This run uses the ASAP7 PDK with modified .lib files. The gates' delay, capacitance and power values were changed, so the results differ from those of the original ASAP7. The other PDK files (.lef, .gds, wire RC) are unchanged.

**config.mk**
```make
export PLATFORM = asap7
export DESIGN_NAME = mem_port_arbiter
export DESIGN_NICKNAME = d
export VERILOG_FILES = /design/src/rtl/mem_port_arbiter.sv
export SDC_FILE = /design/constraint.sdc
export NUM_CORES = 1
export LEC_CHECK = 0
export BUFFER_PORTS_ARGS = -buffer_cell BUFx2_ASAP7_75t_R
export CAP_MARGIN = 15
export CORE_ASPECT_RATIO = 0.6
export CORE_MARGIN = 1
export CORE_UTILIZATION = 40
export CORNER = TC
export CTS_CLUSTER_DIAMETER = 10
export DETAILED_ROUTE_END_ITERATION = 8
export PLACE_DENSITY = 0.81
export SYNTH_ARGS = -nofsm -noshare
export SYNTH_HDL_FRONTEND = slang
export SYNTH_SLANG_ARGS = --single-unit
export TC_NLDM_LIB_FILES = /design/modified/asap7sc7p5t_AO_RVT_TT_nldm_211120.lib /design/modified/asap7sc7p5t_INVBUF_RVT_TT_nldm_220122.lib /design/modified/asap7sc7p5t_OA_RVT_TT_nldm_211120.lib /design/modified/asap7sc7p5t_SIMPLE_RVT_TT_nldm_211120.lib /design/modified/asap7sc7p5t_SEQ_RVT_TT_nldm_220123.lib
```
**constraint.sdc**
```tcl
# times in ps, capacitances in fF
create_clock -name clk -period 430 [get_ports clk]
set_input_delay 64.5 -clock clk [delete_from_list [all_inputs] [get_ports clk]]
set_output_delay 64.5 -clock clk [all_outputs]
set_load 1 [all_outputs]
```
**src/rtl/mem_port_arbiter.sv**
```systemverilog
// Arbitrates the instruction-fetch and data ports onto one fixed-latency memory.
// Data has priority, and a starvation counter forces fetch through after STARVE_MAX data wins.
module mem_port_arbiter #(
  parameter int ADDR_W     = 64,
  parameter int DATA_W     = 64,
  parameter int MEM_LAT    = 2,
  parameter int STARVE_MAX = 4
) (
  input  logic              clk,
  input  logic              reset,
  input  logic              if_req,
  input  logic [ADDR_W-1:0] if_addr,
  output logic              if_gnt,
  output logic              if_rvalid,
  output logic [31:0]       if_rdata,
  input  logic              dm_req,
  input  logic              dm_we,
  input  logic [ADDR_W-1:0] dm_addr,
  input  logic [DATA_W-1:0] dm_wdata,
  input  logic [2:0]        dm_funct3,
  output logic              dm_gnt,
  output logic              dm_rvalid,
  output logic [DATA_W-1:0] dm_rdata,
  output logic              mem_en,
  output logic              mem_we,
  output logic [ADDR_W-1:0] mem_addr,
  output logic [DATA_W-1:0] mem_wdata,
  output logic [2:0]        mem_funct3,
  input  logic [DATA_W-1:0] mem_rdata,
  output logic              stall
);

  typedef enum logic [1:0] {IDLE, WAIT_IF, WAIT_DM} state_e;

  localparam logic [3:0] LAT_M1     = 4'(MEM_LAT - 1);
  localparam logic [3:0] STARVE_LIM = 4'(STARVE_MAX);

  state_e            state_q, state_d;
  logic [3:0]        wait_cnt_q, wait_cnt_d;
  logic [3:0]        starve_cnt_q, starve_cnt_d;
  logic              store_q, store_d;
  logic              if_rvalid_q, if_rvalid_d;
  logic              dm_rvalid_q, dm_rvalid_d;
  logic [31:0]       if_rdata_q, if_rdata_d;
  logic [DATA_W-1:0] dm_rdata_q, dm_rdata_d;

  logic idle;
  logic force_if;
  logic grant_dm;
  logic grant_if;

  // Grants are gated by reset so every output reads 0 while reset is held.
  assign idle     = reset && (state_q == IDLE);
  assign force_if = if_req && (starve_cnt_q == STARVE_LIM);
  assign grant_dm = idle && dm_req && !force_if;
  assign grant_if = idle && if_req && !grant_dm;

  assign if_gnt    = grant_if;
  assign dm_gnt    = grant_dm;
  assign if_rvalid = if_rvalid_q;
  assign dm_rvalid = dm_rvalid_q;
  assign if_rdata  = if_rdata_q;
  assign dm_rdata  = dm_rdata_q;
  assign stall     = reset && ((state_q != IDLE) || (if_req && !grant_if) || (dm_req && !grant_dm));

  always_comb begin
    // NOTE: every output of a combinational block gets a default first, so no path infers a latch.
    mem_en     = 1'b0;
    mem_we     = 1'b0;
    mem_addr   = '0;
    mem_wdata  = '0;
    mem_funct3 = '0;
    if (grant_dm) begin
      mem_en     = 1'b1;
      mem_we     = dm_we;
      mem_addr   = dm_addr;
      mem_wdata  = dm_wdata;
      mem_funct3 = dm_funct3;
    end else if (grant_if) begin
      mem_en     = 1'b1;
      mem_addr   = if_addr;
      mem_funct3 = 3'b010;
    end
  end

  always_comb begin
    state_d      = state_q;
    wait_cnt_d   = wait_cnt_q;
    starve_cnt_d = starve_cnt_q;
    store_d      = store_q;
    if_rvalid_d  = 1'b0;
    dm_rvalid_d  = 1'b0;
    if_rdata_d   = if_rdata_q;
    dm_rdata_d   = dm_rdata_q;
    case (state_q)
      IDLE: begin
        if (grant_dm) begin
          state_d    = WAIT_DM;
          wait_cnt_d = LAT_M1;
          store_d    = dm_we;
          if (if_req && (starve_cnt_q < STARVE_LIM)) starve_cnt_d = starve_cnt_q + 4'd1;
        end else if (grant_if) begin
          state_d      = WAIT_IF;
          wait_cnt_d   = LAT_M1;
          starve_cnt_d = '0;
        end
      end
      WAIT_IF, WAIT_DM: begin
        if (wait_cnt_q == 4'd0) begin
          state_d = IDLE;
          if (state_q == WAIT_IF) begin
            if_rvalid_d = 1'b1;
            if_rdata_d  = mem_rdata[31:0];
          end else begin
            dm_rvalid_d = 1'b1;
            // A store completes without disturbing the last load result.
            if (!store_q) dm_rdata_d = mem_rdata;
          end
        end else begin
          wait_cnt_d = wait_cnt_q - 4'd1;
        end
      end
      default: state_d = IDLE;
    endcase
  end

  // NOTE: sequential state uses non-blocking assignments so all registers update from pre-edge values.
  always_ff @(posedge clk or negedge reset) begin
    if (!reset) begin
      state_q      <= IDLE;
      wait_cnt_q   <= '0;
      starve_cnt_q <= '0;
      store_q      <= 1'b0;
      if_rvalid_q  <= 1'b0;
      dm_rvalid_q  <= 1'b0;
      if_rdata_q   <= '0;
      dm_rdata_q   <= '0;
    end else begin
      state_q      <= state_d;
      wait_cnt_q   <= wait_cnt_d;
      starve_cnt_q <= starve_cnt_d;
      store_q      <= store_d;
      if_rvalid_q  <= if_rvalid_d;
      dm_rvalid_q  <= dm_rvalid_d;
      if_rdata_q   <= if_rdata_d;
      dm_rdata_q   <= dm_rdata_d;
    end
  end

endmodule
```
**asap7_excerpts/config.mk**
```make
# Excerpt of asap7/config.mk
# The design's config.mk overrides what is set with ?=.
export DONT_USE_CELLS          = *x1p*_ASAP7* *xp*_ASAP7*
export DONT_USE_CELLS          += SDF* ICG*
export IO_PLACER_H             ?= M4
export IO_PLACER_V             ?= M5
export PLACE_DENSITY ?= 0.60
export MIN_ROUTING_LAYER       ?= M2
export MIN_CLK_ROUTING_LAYER   ?= M4
export MAX_ROUTING_LAYER       ?= M7
```
**asap7_excerpts/tech.lef**
```lef
# Excerpt of asap7/lef/asap7_tech_1x_201209.lef
LAYER M2
  TYPE ROUTING ;
  DIRECTION HORIZONTAL ;
  WIDTH 0.018 ;
  PITCH 0.045 0.036 ;
END M2
LAYER M3
  TYPE ROUTING ;
  DIRECTION VERTICAL ;
  PITCH 0.036 ;
  WIDTH 0.018 ;
END M3
LAYER M4
  TYPE ROUTING ;
  DIRECTION HORIZONTAL ;
  PITCH 0.048 ;
  WIDTH 0.024 ;
END M4
LAYER M5
  TYPE ROUTING ;
  DIRECTION VERTICAL ;
  PITCH 0.048 ;
  WIDTH 0.024 ;
END M5
LAYER M6
  TYPE ROUTING ;
  DIRECTION HORIZONTAL ;
  PITCH 0.064 ;
  WIDTH 0.032 ;
END M6
LAYER M7
  TYPE ROUTING ;
  DIRECTION VERTICAL ;
  PITCH 0.064 ;
  WIDTH 0.032 ;
  TYPE ROUTING ;
  DIRECTION VERTICAL ;
END M7
# Excerpt of asap7/lef/asap7sc7p5t_28_R_1x_220121a.lef
SITE asap7sc7p5t
  CLASS CORE ;
  SIZE 0.054 BY 0.270 ;
END asap7sc7p5t
```
**asap7_excerpts/setRC.tcl**
```tcl
# Excerpt of asap7/setRC.tcl
# kohm/um and fF/um, for estimates until the routed wires are extracted.
set_layer_rc -layer M2 -resistance 4.62311E-02 -capacitance 1.84542E-01
set_layer_rc -layer M3 -resistance 3.63251E-02 -capacitance 1.53955E-01
set_layer_rc -layer M4 -resistance 2.03083E-02 -capacitance 1.89434E-01
set_layer_rc -layer M5 -resistance 1.93005E-02 -capacitance 1.71593E-01
set_layer_rc -layer M6 -resistance 1.18619E-02 -capacitance 1.76146E-01
set_layer_rc -layer M7 -resistance 1.25311E-02 -capacitance 1.47030E-01
set_wire_rc -signal -resistance 3.23151E-02 -capacitance 1.73323E-01
set_wire_rc -clock -resistance 5.13971E-02 -capacitance 1.44549E-01
```
**asap7_excerpts/modified/cells.lib**
```liberty
/* Modified .lib (not the original ASAP7 values) */
/* Excerpt of the modified library that the flow read. Cells: for some kinds of gate, the type with
   the most instances after synthesis of the first run. It also covers part of the worst setup path
   after layout of the first run. Some of that path's arcs have their delay table, with only the
   index points near the path's slews and loads. Of an arc's conditions, only those that set its
   delay on the path are kept. Further tables are examples, with their first few index points only.
   Units and nominal conditions, the same in each file, are given once. Other cells, attributes and
   tables are omitted. */
/* /design/modified/asap7sc7p5t_AO_RVT_TT_nldm_211120.lib (modified) */
library (asap7sc7p5t_AO_RVT_TT_nldm_211120) {
  delay_model : table_lookup;
  capacitive_load_unit (1,ff);
  leakage_power_unit : "1pW";
  time_unit : "1ps";
  voltage_unit : "1V";
  input_threshold_pct_fall : 50;
  input_threshold_pct_rise : 50;
  nom_voltage : 0.7;
  output_threshold_pct_fall : 50;
  output_threshold_pct_rise : 50;
  slew_lower_threshold_pct_fall : 10;
  slew_lower_threshold_pct_rise : 10;
  slew_upper_threshold_pct_fall : 90;
  slew_upper_threshold_pct_rise : 90;
  lu_table_template (delay_template_7x7_x1) {
    variable_1 : input_net_transition;
    variable_2 : total_output_net_capacitance;
  }
  power_lut_template (power_template_7x7_x1) {
    variable_1 : input_transition_time;
    variable_2 : total_output_net_capacitance;
  }
  cell (AO21x1_ASAP7_75t_R) {
    area : 0.08748;
    leakage_power () {
      value : 64.3065;
    }
    pin (Y) {
      direction : output;
      function : "(A1 * A2) + (B)";
      timing () {
        related_pin : "A1";
        timing_sense : positive_unate;
        timing_type : combinational;
        cell_rise (delay_template_7x7_x1) {
          index_1 ("5, 10, 20");
          index_2 ("0.72, 1.44, 2.88");
          values ( \
            "15.4822, 18.521, 24.0427", \
            "16.511, 19.5483, 25.0649", \
            "18.4006, 21.4412, 26.9691" \
          );
        }
      }
      internal_power () {
        related_pin : "B";
        when : "(!A1 * !A2)";
        rise_power (power_template_7x7_x1) {
          index_1 ("5, 10");
          index_2 ("0.72, 1.44, 2.88");
          values ( \
            "0.0879326, 0.0914596, 0.0943472", \
            "0.0843134, 0.0876412, 0.0906349" \
          );
        }
      }
    }
    pin (A1) {
      direction : input;
      capacitance : 0.583826;
    }
    pin (A2) {
      direction : input;
      capacitance : 0.598521;
    }
    pin (B) {
      direction : input;
      capacitance : 0.599274;
    }
  }
}
/* /design/modified/asap7sc7p5t_INVBUF_RVT_TT_nldm_220122.lib (modified) */
library (asap7sc7p5t_INVBUF_RVT_TT_nldm_211120) {
  lu_table_template (delay_template_7x7_x1) {
    variable_1 : input_net_transition;
    variable_2 : total_output_net_capacitance;
  }
  cell (BUFx24_ASAP7_75t_R) {
    area : 0.4374;
    pin (Y) {
      direction : output;
      function : "A";
      timing () {
        related_pin : "A";
        timing_sense : positive_unate;
        timing_type : combinational;
        cell_fall (delay_template_7x7_x1) {
          index_1 ("10, 20");
          index_2 ("23.04, 46.08, 92.16, 184.32");
          values ( \
            "25.6756, 30.145, 37.912, 52.3633", \
            "28.7752, 33.2772, 41.0878, 55.4862" \
          );
        }
      }
    }
    pin (A) {
      direction : input;
      capacitance : 2.30325;
    }
  }
  cell (BUFx2_ASAP7_75t_R) {
    area : 0.0729;
    leakage_power () {
      value : 158.254;
    }
    pin (Y) {
      direction : output;
      function : "A";
      timing () {
        related_pin : "A";
        timing_sense : positive_unate;
        timing_type : combinational;
        cell_fall (delay_template_7x7_x1) {
          index_1 ("10, 20, 40");
          index_2 ("1.44, 2.88");
          values ( \
            "17.5342, 20.2055", \
            "20.7358, 23.3326", \
            "26.336, 29.0768" \
          );
        }
      }
    }
    pin (A) {
      direction : input;
      capacitance : 0.523593;
    }
  }
  cell (BUFx6f_ASAP7_75t_R) {
    area : 0.1458;
    pin (Y) {
      direction : output;
      function : "A";
      timing () {
        related_pin : "A";
        timing_sense : positive_unate;
        timing_type : combinational;
        cell_fall (delay_template_7x7_x1) {
          index_1 ("5, 10, 20");
          index_2 ("2.88, 5.76, 11.52");
          values ( \
            "13.7945, 15.7507, 19.0218", \
            "15.3866, 17.3445, 20.6221", \
            "18.4965, 20.4266, 23.7046" \
          );
        }
      }
    }
    pin (A) {
      direction : input;
      capacitance : 1.17881;
    }
  }
  cell (INVx1_ASAP7_75t_R) {
    area : 0.04374;
    leakage_power () {
      value : 34.788;
    }
    pin (Y) {
      direction : output;
      function : "!A";
      timing () {
        related_pin : "A";
        timing_sense : negative_unate;
        timing_type : combinational;
        cell_rise (delay_template_7x7_x1) {
          index_1 ("5, 10");
          index_2 ("0.72, 1.44");
          values ( \
            "6.07829, 8.6603", \
            "7.65544, 10.222" \
          );
        }
      }
    }
    pin (A) {
      direction : input;
      capacitance : 0.495942;
    }
  }
}
/* /design/modified/asap7sc7p5t_OA_RVT_TT_nldm_211120.lib (modified) */
library (asap7sc7p5t_OA_RVT_TT_nldm_211120) {
  lu_table_template (delay_template_7x7_x1) {
    variable_1 : input_net_transition;
    variable_2 : total_output_net_capacitance;
  }
  cell (OA31x2_ASAP7_75t_R) {
    area : 0.2187;
    pin (Y) {
      direction : output;
      function : "(A1 * B1) + (A2 * B1) + (A3 * B1)";
      timing () {
        related_pin : "B1";
        timing_sense : positive_unate;
        timing_type : combinational;
        when : "(A1 * !A2 * !A3)";
        cell_fall (delay_template_7x7_x1) {
          index_1 ("10, 20, 40");
          index_2 ("1.44, 2.88");
          values ( \
            "31.8075, 36.4851", \
            "36.086, 40.7473", \
            "44.4362, 49.1009" \
          );
        }
      }
    }
    pin (A1) {
      direction : input;
      capacitance : 1.04047;
    }
    pin (A2) {
      direction : input;
      capacitance : 1.04585;
    }
    pin (A3) {
      direction : input;
      capacitance : 1.2551;
    }
    pin (B1) {
      direction : input;
      capacitance : 0.592124;
    }
  }
  cell (OAI21x1_ASAP7_75t_R) {
    area : 0.11664;
    leakage_power () {
      value : 92.4561;
    }
    pin (Y) {
      direction : output;
      function : "(!A1 * !A2) + (!B)";
    }
    pin (A1) {
      direction : input;
      capacitance : 1.31263;
    }
    pin (A2) {
      direction : input;
      capacitance : 1.12395;
    }
    pin (B) {
      direction : input;
      capacitance : 1.47581;
    }
  }
}
/* /design/modified/asap7sc7p5t_SIMPLE_RVT_TT_nldm_211120.lib (modified) */
library (asap7sc7p5t_SIMPLE_RVT_TT_nldm_211120) {
  lu_table_template (delay_template_7x7_x1) {
    variable_1 : input_net_transition;
    variable_2 : total_output_net_capacitance;
  }
  power_lut_template (power_template_7x7_x1) {
    variable_1 : input_transition_time;
    variable_2 : total_output_net_capacitance;
  }
  cell (AND2x2_ASAP7_75t_R) {
    area : 0.08748;
    leakage_power () {
      value : 173.752;
    }
    pin (Y) {
      direction : output;
      function : "(A * B)";
      internal_power () {
        related_pin : "B";
        rise_power (power_template_7x7_x1) {
          index_1 ("5, 10");
          index_2 ("1.44, 2.88");
          values ( \
            "0.147081, 0.15374", \
            "0.144241, 0.150826" \
          );
        }
      }
    }
    pin (A) {
      direction : input;
      capacitance : 0.410827;
    }
    pin (B) {
      direction : input;
      capacitance : 0.447374;
    }
  }
  cell (AND2x4_ASAP7_75t_R) {
    area : 0.1458;
    pin (Y) {
      direction : output;
      function : "(A * B)";
      timing () {
        related_pin : "A";
        timing_sense : positive_unate;
        timing_type : combinational;
        cell_fall (delay_template_7x7_x1) {
          index_1 ("80, 160");
          index_2 ("2.88, 5.76");
          values ( \
            "40.9609, 44.3947", \
            "54.641, 58.378" \
          );
        }
      }
    }
    pin (A) {
      direction : input;
      capacitance : 0.869397;
    }
    pin (B) {
      direction : input;
      capacitance : 0.838454;
    }
  }
  cell (AND4x1_ASAP7_75t_R) {
    area : 0.10206;
    pin (Y) {
      direction : output;
      function : "(A * B * C * D)";
      timing () {
        related_pin : "C";
        timing_sense : positive_unate;
        timing_type : combinational;
        cell_fall (delay_template_7x7_x1) {
          index_1 ("10, 20, 40");
          index_2 ("0.72, 1.44");
          values ( \
            "17.2999, 20.0304", \
            "20.7976, 23.5052", \
            "26.3969, 29.1958" \
          );
        }
      }
    }
    pin (A) {
      direction : input;
      capacitance : 0.505427;
    }
    pin (B) {
      direction : input;
      capacitance : 0.469643;
    }
    pin (C) {
      direction : input;
      capacitance : 0.466908;
    }
    pin (D) {
      direction : input;
      capacitance : 0.482612;
    }
  }
  cell (NAND2x1_ASAP7_75t_R) {
    area : 0.08748;
    leakage_power () {
      value : 88.4984;
    }
    pin (Y) {
      direction : output;
      function : "(!A) + (!B)";
      timing () {
        related_pin : "A";
        timing_sense : negative_unate;
        timing_type : combinational;
        cell_rise (delay_template_7x7_x1) {
          index_1 ("5, 10");
          index_2 ("0.72, 1.44");
          values ( \
            "9.44316, 12.1406", \
            "11.0042, 13.7901" \
          );
        }
      }
    }
    pin (A) {
      direction : input;
      capacitance : 1.0991;
    }
    pin (B) {
      direction : input;
      capacitance : 1.09927;
    }
  }
  cell (NOR2x1_ASAP7_75t_R) {
    area : 0.08748;
    leakage_power () {
      value : 57.444;
    }
    pin (Y) {
      direction : output;
      function : "(!A * !B)";
      timing () {
        related_pin : "A";
        timing_sense : negative_unate;
        timing_type : combinational;
        cell_rise (delay_template_7x7_x1) {
          index_1 ("5, 10");
          index_2 ("0.72, 1.44");
          values ( \
            "7.78677, 10.1407", \
            "9.04829, 11.4208" \
          );
        }
      }
    }
    pin (A) {
      direction : input;
      capacitance : 1.06144;
    }
    pin (B) {
      direction : input;
      capacitance : 1.07821;
    }
  }
  cell (OR2x2_ASAP7_75t_R) {
    area : 0.08748;
    leakage_power () {
      value : 168.208;
    }
    pin (Y) {
      direction : output;
      function : "(A) + (B)";
      timing () {
        related_pin : "A";
        timing_sense : positive_unate;
        timing_type : combinational;
        cell_rise (delay_template_7x7_x1) {
          index_1 ("5, 10, 20");
          index_2 ("1.44, 2.88, 5.76");
          values ( \
            "17.9425, 21.2142, 27.0668", \
            "19.6533, 22.9404, 28.7958", \
            "22.9188, 26.1636, 32.0165" \
          );
        }
      }
    }
    pin (A) {
      direction : input;
      capacitance : 0.547254;
    }
    pin (B) {
      direction : input;
      capacitance : 0.562425;
    }
  }
  cell (TIEHIx1_ASAP7_75t_R) {
    area : 0.04374;
    leakage_power () {
      value : 0.754076;
    }
    pin (H) {
      direction : output;
      function : "1";
    }
  }
  cell (XNOR2x2_ASAP7_75t_R) {
    area : 0.16038;
    leakage_power () {
      value : 269.652;
    }
    pin (Y) {
      direction : output;
      function : "(A * B) + (!A * !B)";
      timing () {
        related_pin : "A";
        timing_sense : positive_unate;
        timing_type : combinational;
        when : "B";
        cell_rise (delay_template_7x7_x1) {
          index_1 ("5, 10, 20");
          index_2 ("1.44, 2.88, 5.76");
          values ( \
            "22.5675, 26.3761, 32.9167", \
            "23.7574, 27.5655, 34.1074", \
            "26.0743, 29.8697, 36.3873" \
          );
        }
      }
    }
    pin (A) {
      direction : input;
      capacitance : 1.16719;
    }
    pin (B) {
      direction : input;
      capacitance : 1.12842;
    }
  }
}
/* /design/modified/asap7sc7p5t_SEQ_RVT_TT_nldm_220123.lib (modified) */
library (asap7sc7p5t_SEQ_RVT_TT_nldm_220123) {
  lu_table_template (delay_template_7x7) {
    variable_1 : input_net_transition;
    variable_2 : total_output_net_capacitance;
  }
  power_lut_template (passive_power_template_7x1) {
    variable_1 : input_transition_time;
  }
  cell (DFFASRHQNx1_ASAP7_75t_R) {
    area : 0.37908;
    leakage_power () {
      value : 178.904;
    }
    pin (QN) {
      direction : output;
      function : "IQN";
      timing () {
        related_pin : "CLK";
        timing_sense : non_unate;
        timing_type : rising_edge;
        cell_fall (delay_template_7x7) {
          index_1 ("20, 40");
          index_2 ("0.72, 1.44, 2.88");
          values ( \
            "69.4361, 76.4924, 87.4905", \
            "76.2823, 83.3471, 94.3484" \
          );
        }
      }
    }
    pin (CLK) {
      direction : input;
      capacitance : 0.425867;
      internal_power () {
        when : "(!D * !RESETN * !SETN * !QN)";
        rise_power (passive_power_template_7x1) {
          index_1 ("5, 10, 20");
          values ( \
            "0.253663, 0.250903, 0.246267" \
          );
        }
      }
    }
    pin (D) {
      direction : input;
      capacitance : 0.516745;
    }
    pin (RESETN) {
      direction : input;
      capacitance : 0.680607;
    }
    pin (SETN) {
      direction : input;
      capacitance : 0.993094;
    }
    ff (IQN,IQNN) {
      clear : "!SETN";
      clocked_on : "CLK";
      next_state : "!D";
      preset : "!RESETN";
    }
  }
}
```
# results with the modified .lib
=== The excerpt's cells in the synthesized netlist of the first run ===
{| class="wikitable"
|+ Cells by type
! library cell !! count !! area of all instances (um2)
|-
| DFFASRHQNx1 || 109 || 41.320
|-
| INVx1 || 106 || 4.636
|-
| AO21x1 || 99 || 8.661
|-
| AND2x2 || 73 || 6.386
|-
| AND2x4 || 59 || 8.602
|-
| NOR2x1 || 35 || 3.062
|-
| BUFx2 || 20 || 1.458
|-
| BUFx6f || 8 || 1.166
|-
| NAND2x1 || 7 || 0.612
|-
| AND4x1 || 5 || 0.510
|-
| OR2x2 || 5 || 0.437
|-
| OAI21x1 || 4 || 0.467
|-
| OA31x2 || 1 || 0.219
|-
| XNOR2x2 || 1 || 0.160
|-
| TIEHIx1 || 1 || 0.044
|-
| types not in the excerpt (13) || 101 || 13.166
|-
| all cells || 634 || 90.906
|}

=== Cell delays on the worst setup path of the routed design of the first run ===
Loads are pin plus wire capacitance. Wire resistance can move a delay away from a plain table lookup.

* Path kind: register -> output
* Clock arrival at the launching flip-flop: 58.2 ps

{| class="wikitable"
|+ Arcs
! library cell !! pins !! transitions !! wire delay to the input (ps) !! input slew (ps) !! fanout !! load capacitance (fF) !! cell delay (ps) !! output arrival (ps)
|-
| DFFASRHQNx1 || CLK -> QN || rise -> fall || 0.0 || 27.7 || 2 || 2.00 || 83.2 || 141.4
|-
| AND4x1 || C -> Y || fall -> fall || 0.4 || 39.4 || 2 || 1.42 || 28.9 || 170.7
|-
| OA31x2 || B1 -> Y || fall -> fall || 0.1 || 13.7 || 2 || 1.85 || 34.7 || 205.5
|-
| BUFx6f || A -> Y || fall -> fall || 0.1 || 16.9 || 3 || 6.49 || 19.5 || 225.1
|-
| BUFx24 || A -> Y || fall -> fall || 0.7 || 11.4 || 53 || 50.72 || 23.3 || 249.0
|-
| AND2x4 || A -> Y || fall -> fall || 41.9 || 132.9 || 1 || 0.63 || 47.2 || 338.1
|-
| BUFx2 || A -> Y || fall -> fall || 0.1 || 10.8 || 1 || 1.22 || 17.3 || 355.5
|}

* Data arrival time: 355.6 ps
* Data required time: 365.5 ps
* Setup slack: 9.9 ps

# results with the modified .lib
==> impl_metrics.tcl, run 1 <==
set metrics [dict create \
    clk_pin_slew_worst_paths_ps 29 \
    gp_congestion 0.690 \
    fin_worst_skew_ps 5.16 \
    gr-total-overflow 0 \
    relSlewSlack_pct 30.2 \
    clkLatencyLatePin_ps 59 \
    antenna_cells 0 \
    cts_hold_buf 0 \
    cts.sinks 109 \
    area_delta_synth_final_pct 48.7 \
    cp_max_fo 53 \
    initial_core_util_pct 41.4 \
    hp-start "mem_rdata[26]" \
    yosys_register_bits 109 \
    post-synth-top-area-cell "DFFASRHQNx1" \
    antenna_left 0 \
    clockBufferDepth 2 \
    place.detailed.hpwl_mm 2.65 \
    via_count 8730 \
    status "complete, no violations" \
    fmax_mhz 2380 \
    firstDrtPassIters 4 \
    m4_wirelength_um 577 \
    numCtsBuffers 9 \
    drive_above_1_share_pct 60.4 \
    root_buffer "BUFx4" \
    grt_usage_pct 12.5 \
    synth_area_sq_um 90.9 \
    maxCapViolCount 0 \
    die-area_sq_um 294 \
    cp-startpoint "state_q[1]" \
    total_power_mw 1.42 \
    period_minus_slack_ps 420 \
    core_area_sq_um 220 \
    ios 498 \
    ys_seq_area_share_pct 45.5 \
    final_cell_mix "496 x BUFx2, 109 x DFFASRHQNx1, 109 x TIEHIx1, 106 x INVx1, 99 x AO21x1" \
    path_class "register to primary output" \
    avgSynthCellArea_sq_um 0.143 \
    avgRoutedWirePerCell_um 2.49 \
    rrSetupSlack_ps 94 \
    crit_arrival_ps 356 \
    wl_m2_mm 1.02 \
    fill_cells 1159 \
    peakVddDrop_uv 3360 \
    die_h_um 13.7 \
    tightest_slew_ps 223 \
    slew_violations 0 \
    grt_max_degree 112 \
    cts_tree "built" \
    cellPowerDensity_mw_per_mm2 10500 \
    multi_input_area_sq_um 40.5 \
    synth.top_cells.by_area "DFFASRHQNx1 45%, AO22x2 10%, AO21x1 9.5%, AND2x4 9.5%, AND2x2 7.0%" \
    viasPerCell 6.66 \
    wirelength_mm 3.27 \
    htreeDepth 3 \
    setup_viol 0 \
    io_buffers 497 \
    tns_ps 0 \
    synth_cells 634 \
    grt_pass1_wl_mm 4.50 \
    required_ps 366 \
    seq_area_sq_um 41.3 \
    p_leak_nw 110 \
    r2r-start "wait_cnt_q[0]" \
    nets 1486 \
    ys_warn_count 1 \
    netlist.area_leader.share_pct 45.5 \
    dr_wl_m3_mm 1.34 \
    drtIter0Drc 225 \
    layout_worst_path_cycle_share_pct 97.7 \
    min_path_type "input port to register" \
    startpoint_type "register" \
    grt_pass1_vias 7995 \
    crit_path_end_kind "primary output" \
    yosys.cell_types.count 28 \
    drc_errors 0 \
    final_common_cell "BUFx2" \
    die_w_um 21.5 \
    row_count 42 \
    hold_violations 0 \
]
-- cell type report --
cell class | count | area share [%]
Multi-Input combinational cell | 372 | 29.9
Inverter | 106 | 3.43
Clock buffer | 10 | 0.917
Clock inverter | 6 | 1.13
Sequential cell | 109 | 30.6
Tie cell | 109 | 3.53
Timing Repair Buffer | 515 | 28.7
Tap cell | 84 | 1.81
-- worst max-delay path, cell delays in order, from the launching register on --
cell and delay (ps):
DFFASRHQNx1 83, AND4x1 29, OA31x2 35, BUFx6f 19, BUFx24 23, AND2x4 47, BUFx2 17
-- cells in the mapped netlist (all sizes together) --
library cell	n
INV	106
AND4	5
OR2	5
AO32	1
DFFASRHQN	109
OR3	3
XOR2	1
AO22	64
OAI22	1
OA31	1
OAI21	4
AND3	5
NAND2	8
BUF	47
TIEHI	1
OA21	4
AND2	132
NOR2	36
XNOR2	1
AO21	99
AOI21	1
-- state kept, by name, indices dropped and copies added (netlist names) --
name / flops
wait_cnt_q: 4
if_rvalid: 1
state_q: 2
if_rdata: 32
starve_cnt_q: 4
dm_rvalid: 1
dm_rdata: 64
store_q: 1
-- what timing repair did --
action,CTS,global route
setup endpoints to repair,0,107
resized for setup,0,4
setup buffers,0,5
-- layer usage --
metal	vias up	global-route usage, %
M7	-	0
M6	2	0
M5	2	5.46
M4	352	8.55
M3	892	22.8
M2	4402	25.2
M1	3080	-
-- logic make-up (layout without fill, tap and decap cells) --
kind of cell,after synthesis,after routing,share of synthesized area (%)
XOR/XNOR,2,2,0.353
AND/OR/NAND/NOR,194,195,22.7
AO/OA/AOI/OAI,175,175,21.4
other,1,109,0.0481
buffers and inverters,153,637,10.1
flip-flops,109,109,45.5
-- where the power goes --
| group | total, mW | leakage, nW | switching, mW | internal (mW) |
|---|---|---|---|---|
| Combinational | 0.750 | 96.6 | 0.340 | 0.410 |
| Sequential | 0.485 | 11.1 | 0.0597 | 0.425 |
| Clock | 0.181 | 2.53 | 0.106 | 0.0742 |
| Total | 1.42 | 110 | 0.506 | 0.909 |
-- path summary, 6_finish.rpt --
check                                endpoint  depth (start not counted)
worst min-delay path             if_rdata[26]                          2
min in group asynchronous       wait_cnt_q[3]                          2
worst min register to register  wait_cnt_q[3]                          2
worst max-delay path            mem_wdata[39]                          6
max in group asynchronous        if_rdata[11]                          2
worst max register to register    if_rdata[4]                          4
-- through the flow --
step	hold slack [ps]	utilization [%]	worst slack, ps	cells	area, sq um
5_1_grt	8.74	61.5	-0.725	1311	135
6_report	13.8	61.5	9.85	1311	135
4_1_cts	12.1	61.0	6.00	1304	134
3_3_place_gp	72.4	59.7	77.7	1288	131
2_1_floorplan	38.9	-	120	742	95.6
3_5_place_dp	72.2	59.7	72.1	1288	131
No activity file was read; power rests on OpenSTA's default activity.
==> run 2: changes to the inputs <==
==> constraint.sdc (replaced) <==
# times in ps, capacitances in fF
create_clock -name clk -period 430 [get_ports clk]
set_input_delay 86 -clock clk [delete_from_list [all_inputs] [get_ports clk]]
set_output_delay 86 -clock clk [all_outputs]
set_load 1 [all_outputs]
# results with the modified .lib
==> run 2 against run 1 <==
  * Final cell count increased by 0.23%
  * Non-clock buffer count is 4 higher
  * Setup slack lost 1.6 ps
  * Clock skew shrank 0.50 ps
  * Global-route usage is essentially flat
  * Sequential power about the same
  * Combinational power is 1% higher
  * Critical path type unchanged
  * Critical endpoint is now mem_wdata[45]
==> impl_metrics.tcl, run 2 (synthesis gave the netlist of run 1 again) <==
set metrics [dict create \
    setup_viol 0 \
    rsz0062_at_grt "yes" \
    drc_errors 0 \
    peakVddDrop_uv 3630 \
    drive_above_1_share_pct 60.6 \
    area_delta_synth_final_pct 49.5 \
    final_common_cell "BUFx2" \
    period_minus_slack_ps 422 \
    startpoint_type "register" \
    grt_pass1_wl_mm 4.48 \
    die-area_sq_um 294 \
    crit_path_end_kind "primary output" \
    numCtsBuffers 9 \
    drtIter0Drc 197 \
    fmax_mhz 2370 \
    fin_ws_ps 8.27 \
    clockBufferDepth 2 \
    p_leak_nw 113 \
    gr-total-overflow 0 \
    final_cell_area_sq_um 136 \
    clkLatencyLatePin_ps 57 \
    fin_worst_skew_ps 4.65 \
    slew_violations 0 \
    min_path_type "input port to asynchronous set/reset pin" \
    antenna_cells 0 \
    grt_max_degree 112 \
    clk_pin_slew_worst_paths_ps 27 \
    maxCapViolCount 0 \
    required_ps 344 \
    ios 498 \
    wirelength_mm 3.22 \
    reg2regPathDepth 5 \
    firstDrtPassIters 4 \
    initial_core_util_pct 41.4 \
    cp-startpoint "state_q[1]" \
    viasPerCell 6.62 \
    placed_area_sq_um 132 \
    avgRoutedWirePerCell_um 2.45 \
    grt_usage_pct 12.5 \
    reg2reg_to "dm_rdata[41]" \
    r2r-start "wait_cnt_q[0]" \
    slowest_delay_ps 77 \
    path_class "register to primary output" \
    nets 1489 \
    tightest_slew_ps 234 \
    place_inst 1291 \
    relSlewSlack_pct 26.8 \
    htreeDepth 3 \
    gp_congestion 0.697 \
    crit_arrival_ps 336 \
    cp_cell_sequence "AND4x1, OA31x2, BUFx16f, BUFx12f, AND2x4, BUFx2" \
    via_count 8697 \
    dp_slack_ps 42.9 \
    slowest_stage "DFFASRHQNx1" \
    cts.sinks 109 \
    cts_hold_buf 0 \
    layout_worst_path_cycle_share_pct 98.1 \
    fill_cells 1140 \
    antenna_left 0 \
    utilization_pct 61.8 \
    cellPowerDensity_mw_per_mm2 10500 \
    final_cells 1314 \
    die_w_um 21.5 \
    cts_tree "built" \
    root_buffer "BUFx4" \
    io_buffers 497 \
    largest_register_ffs 64 \
    die_h_um 13.7 \
    status "complete, no violations" \
    row_count 42 \
    place.detailed.hpwl_mm 2.67 \
    hold_violations 0 \
    grt_pass1_vias 7940 \
    final_cell_mix "495 x BUFx2, 109 x DFFASRHQNx1, 109 x TIEHIx1, 106 x INVx1, 99 x AO21x1" \
    cp_max_fo 42 \
    core_area_sq_um 220 \
    rrSetupSlack_ps 94 \
]
==> run 2: how the worst max path moves through the flow <==
stage / end / slack [ps] / cells past startpoint
final: mem_wdata[45] / 8 / 6
after global routing: mem_wdata[45] / -7 / 6
after CTS: mem_addr[9] / 2 / 6
after detailed placement: mem_addr[9] / 43 / 7
after global placement: mem_addr[1] / 45 / 7
after floorplan: mem_funct3[0] / 99 / 7
==> run 2: what timing repair did <==
item,4_1_cts,5_1_grt
gates resized for setup,0,14
endpoints found under the setup margin,1,106
gates cloned,0,1
setup buffers,1,5
pin swaps,0,8
==> run 2: layout make-up <==
type | instances | area, sq um | area share [%]
flip-flops and latches | 109 | 41.3 | 30.4
inverters | 106 | 4.64 | 3.41
repair buffers | 519 | 39.6 | 29.1
clock inverters | 3 | 0.962 | 0.708
clock buffers | 13 | 1.76 | 1.30
well taps | 84 | 2.45 | 1.80
multi-input cells | 371 | 40.4 | 29.7
tie cells | 109 | 4.77 | 3.51
==> run 2: worst max-delay path: cells and delay by family, from the launching register on <==
family | cells | cell delay [ps]
AND/OR/NAND/NOR | 2 | 61
buffers and inverters | 3 | 72
flip-flops | 1 | 77
AO/OA/AOI/OAI | 1 | 47
==> run 2: report_power, final <==
part           leakage (nW)  total (mW)  internal [mW]  switching [mW]
sequential             11.1       0.483          0.425          0.0582
clock                  3.01       0.189         0.0925          0.0966
combinational          98.6       0.761          0.417           0.344
==> run 2: metal layers <==
| layer | track usage (%) | routed length (um) | part of all wire, % | vias up |
|---|---|---|---|---|
| M6 | 0 | 0 | 0 | 4 |
| M5 | 6.57 | 375 | 12 | 4 |
| M3 | 22.3 | 1320 | 41 | 839 |
| M4 | 8.06 | 526 | 16 | 360 |
| M7 | 0 | 0 | 0 | - |
| M1 | - | - | - | 3085 |
| M2 | 25.4 | 1000 | 31 | 4405 |
==> run 2: metrics by stage <==
stage	TNS, ps	hold slack [ps]	power, mW
2_1_floorplan	0	60.4	0.931
3_3_place_gp	0	71.6	1.22
3_5_place_dp	0	71.6	1.23
4_1_cts	0	35.7	1.42
5_1_grt	-283	32.6	1.48
6_report	0	35.7	1.43
==> run 3: changes to the inputs <==
Settings changed: CORE_MARGIN 1 to default, CTS_BUF_LIST from default to BUFx8_ASAP7_75t_R BUFx16f_ASAP7_75t_R, RECOVER_POWER from default to 100.
# results with the modified .lib
==> run 3 against run 2 <==
  * Non-clock buffer count down 5
  * Setup slack worse by 3.3 ps
  * Hold slack better by 14 ps
  * Final area decreased by 0.38%
  * Clock power is 21% higher
  * Clock-buffer cell count stayed put
==> impl_metrics.tcl, run 3 (synthesis gave the netlist of run 1 again) <==
set metrics [dict create \
    status "complete, no violations" \
    tightest_slew_ps 217 \
    gr-total-overflow 0 \
    row_count 42 \
    place.detailed.hpwl_mm 2.67 \
    dr_wl_m3_mm 1.31 \
    use_m3_pct 22.4 \
    initial_core_util_pct 41.4 \
    startpoint_type "register" \
    drtIter0Drc 185 \
    place_inst 1291 \
    wirelength_mm 3.21 \
    path_buf_inv 3 \
    cellPowerDensity_mw_per_mm2 10800 \
    numCtsBuffers 9 \
    clkLatencyLatePin_ps 48 \
    die_h_um 13.7 \
    grt_max_degree 112 \
    min_path_type "input port to register" \
    die-area_sq_um 294 \
    crit_arrival_ps 339 \
    gp_congestion 0.697 \
    fin_worst_skew_ps 3.18 \
    ios 498 \
    grt_pass1_vias 7934 \
    cts.sinks 109 \
    cpLargestDelayFamily "buffers and inverters" \
    antenna_left 0 \
    drive_above_1_share_pct 60.4 \
    grt_pass1_wl_mm 4.49 \
    cp_cell_sequence "AND4x1, OA31x2, BUFx6f, BUFx6f, AND2x4, BUFx2" \
    wl_m2_mm 1.00 \
    use_m2_pct 25.4 \
    slowest_stage "DFFASRHQNx1" \
    peakVddDrop_uv 3850 \
    fin_ws_ps 4.93 \
    avgRoutedWirePerCell_um 2.45 \
    antenna_cells 0 \
    placed_area_sq_um 132 \
    relSlewSlack_pct 32.2 \
    tns_ps 0 \
    clockBufferDepth 2 \
    p_leak_nw 111 \
    final_cell_mix "497 x BUFx2, 109 x DFFASRHQNx1, 109 x TIEHIx1, 106 x INVx1, 99 x AO21x1" \
    via_count 8613 \
    firstDrtPassIters 4 \
    required_ps 344 \
    viasPerCell 6.58 \
    layout_worst_path_cycle_share_pct 98.9 \
    drc_errors 0 \
    slowest_delay_ps 74 \
    core_area_sq_um 220 \
    fill_cells 1147 \
    final_cell_area_sq_um 135 \
    crit_path_end_kind "primary output" \
    m4_wirelength_um 523 \
    area_delta_synth_final_pct 48.9 \
    busiest_layer "M2" \
    total_power_mw 1.46 \
    rsz0062_at_grt "yes" \
    largest_register_ffs 64 \
    period_minus_slack_ps 425 \
    setup_viol 0 \
    final_cells 1309 \
    fmax_mhz 2350 \
    grt_usage_pct 12.6 \
    final_common_cell "BUFx2" \
    path_common_cell "BUFx6f" \
    cp_max_fo 41 \
    clk_pin_slew_worst_paths_ps 19 \
    maxCapViolCount 0 \
    root_buffer "BUFx8" \
    htreeDepth 3 \
    slew_violations 0 \
    cts_tree "built" \
    rrSetupSlack_ps 98 \
    die_w_um 21.5 \
    path_class "register to primary output" \
    nets 1484 \
    grt_util_m4_pct 8.27 \
    dp_slack_ps 42.9 \
    hold_violations 0 \
    io_buffers 497 \
]
## run 3: changes by cell type in the layout (fill, tap and decap cells not counted), sizes merged
cell,before,now
BUF,532,527
## run 3: path summary, 6_finish.rpt
kind,from,endpoint,cells past startpoint
min in group asynchronous,reset,dm_rdata[14],2
worst min register to register,wait_cnt_q[3],wait_cnt_q[3],2
worst min-delay path,mem_rdata[27],if_rdata[27],2
max in group asynchronous,reset,if_rdata[9],2
worst max register to register,wait_cnt_q[0],dm_rdata[41],5
worst max-delay path,state_q[1],mem_wdata[52],6
## run 3: worst reg2reg max path, stage by stage (launching register included)
cell and delay [ps]:
DFFASRHQNx1 95, AND4x1 53, AND4x1 35, BUFx3 54, AND2x2 58, AO21x1 17
## run 3: through the flow
step / util [%] / hold WS, ps
3_3_place_gp: 59.9 / 71.6
2_1_floorplan: - / 60.4
4_1_cts: 61.4 / 47.9
3_5_place_dp: 59.9 / 71.6
5_1_grt: 61.6 / 46.3
6_report: 61.6 / 49.2
## run 3: per-layer routing
layer | vias up | part of all wire [%]
M7 | - | 0
M2 | 4325 | 31
M6 | 4 | 0
M3 | 847 | 41
M5 | 4 | 12
M4 | 358 | 16
M1 | 3075 | -
## run 3: timing repair
action / 4_1_cts / 5_1_grt
hold buffers: 0 / 0
setup endpoints to repair: 0 / 52
endpoints found under the hold margin: 0 / 0
setup buffers: 0 / 2
resized for setup: 0 / 2
## run 3: area by class of cell
| class | instances | area [sq um] | share of cell area, % |
|---|---|---|---|
| Clock buffer | 13 | 2.42 | 1.79 |
| Clock inverter | 3 | 0.962 | 0.711 |
| Inverter | 106 | 4.64 | 3.43 |
| Multi-Input combinational cell | 371 | 40.4 | 29.8 |
| Sequential cell | 109 | 41.3 | 30.5 |
| Tap cell | 84 | 2.45 | 1.81 |
| Tie cell | 109 | 4.77 | 3.52 |
| Timing Repair Buffer | 514 | 38.4 | 28.4 |
## run 3: power by group
part / internal, mW / leakage (nW) / switching [mW] / total (mW)
Combinational: 0.406 / 95.6 / 0.341 / 0.746
Clock: 0.130 / 4.25 / 0.0991 / 0.229
Sequential: 0.427 / 11.1 / 0.0583 / 0.486
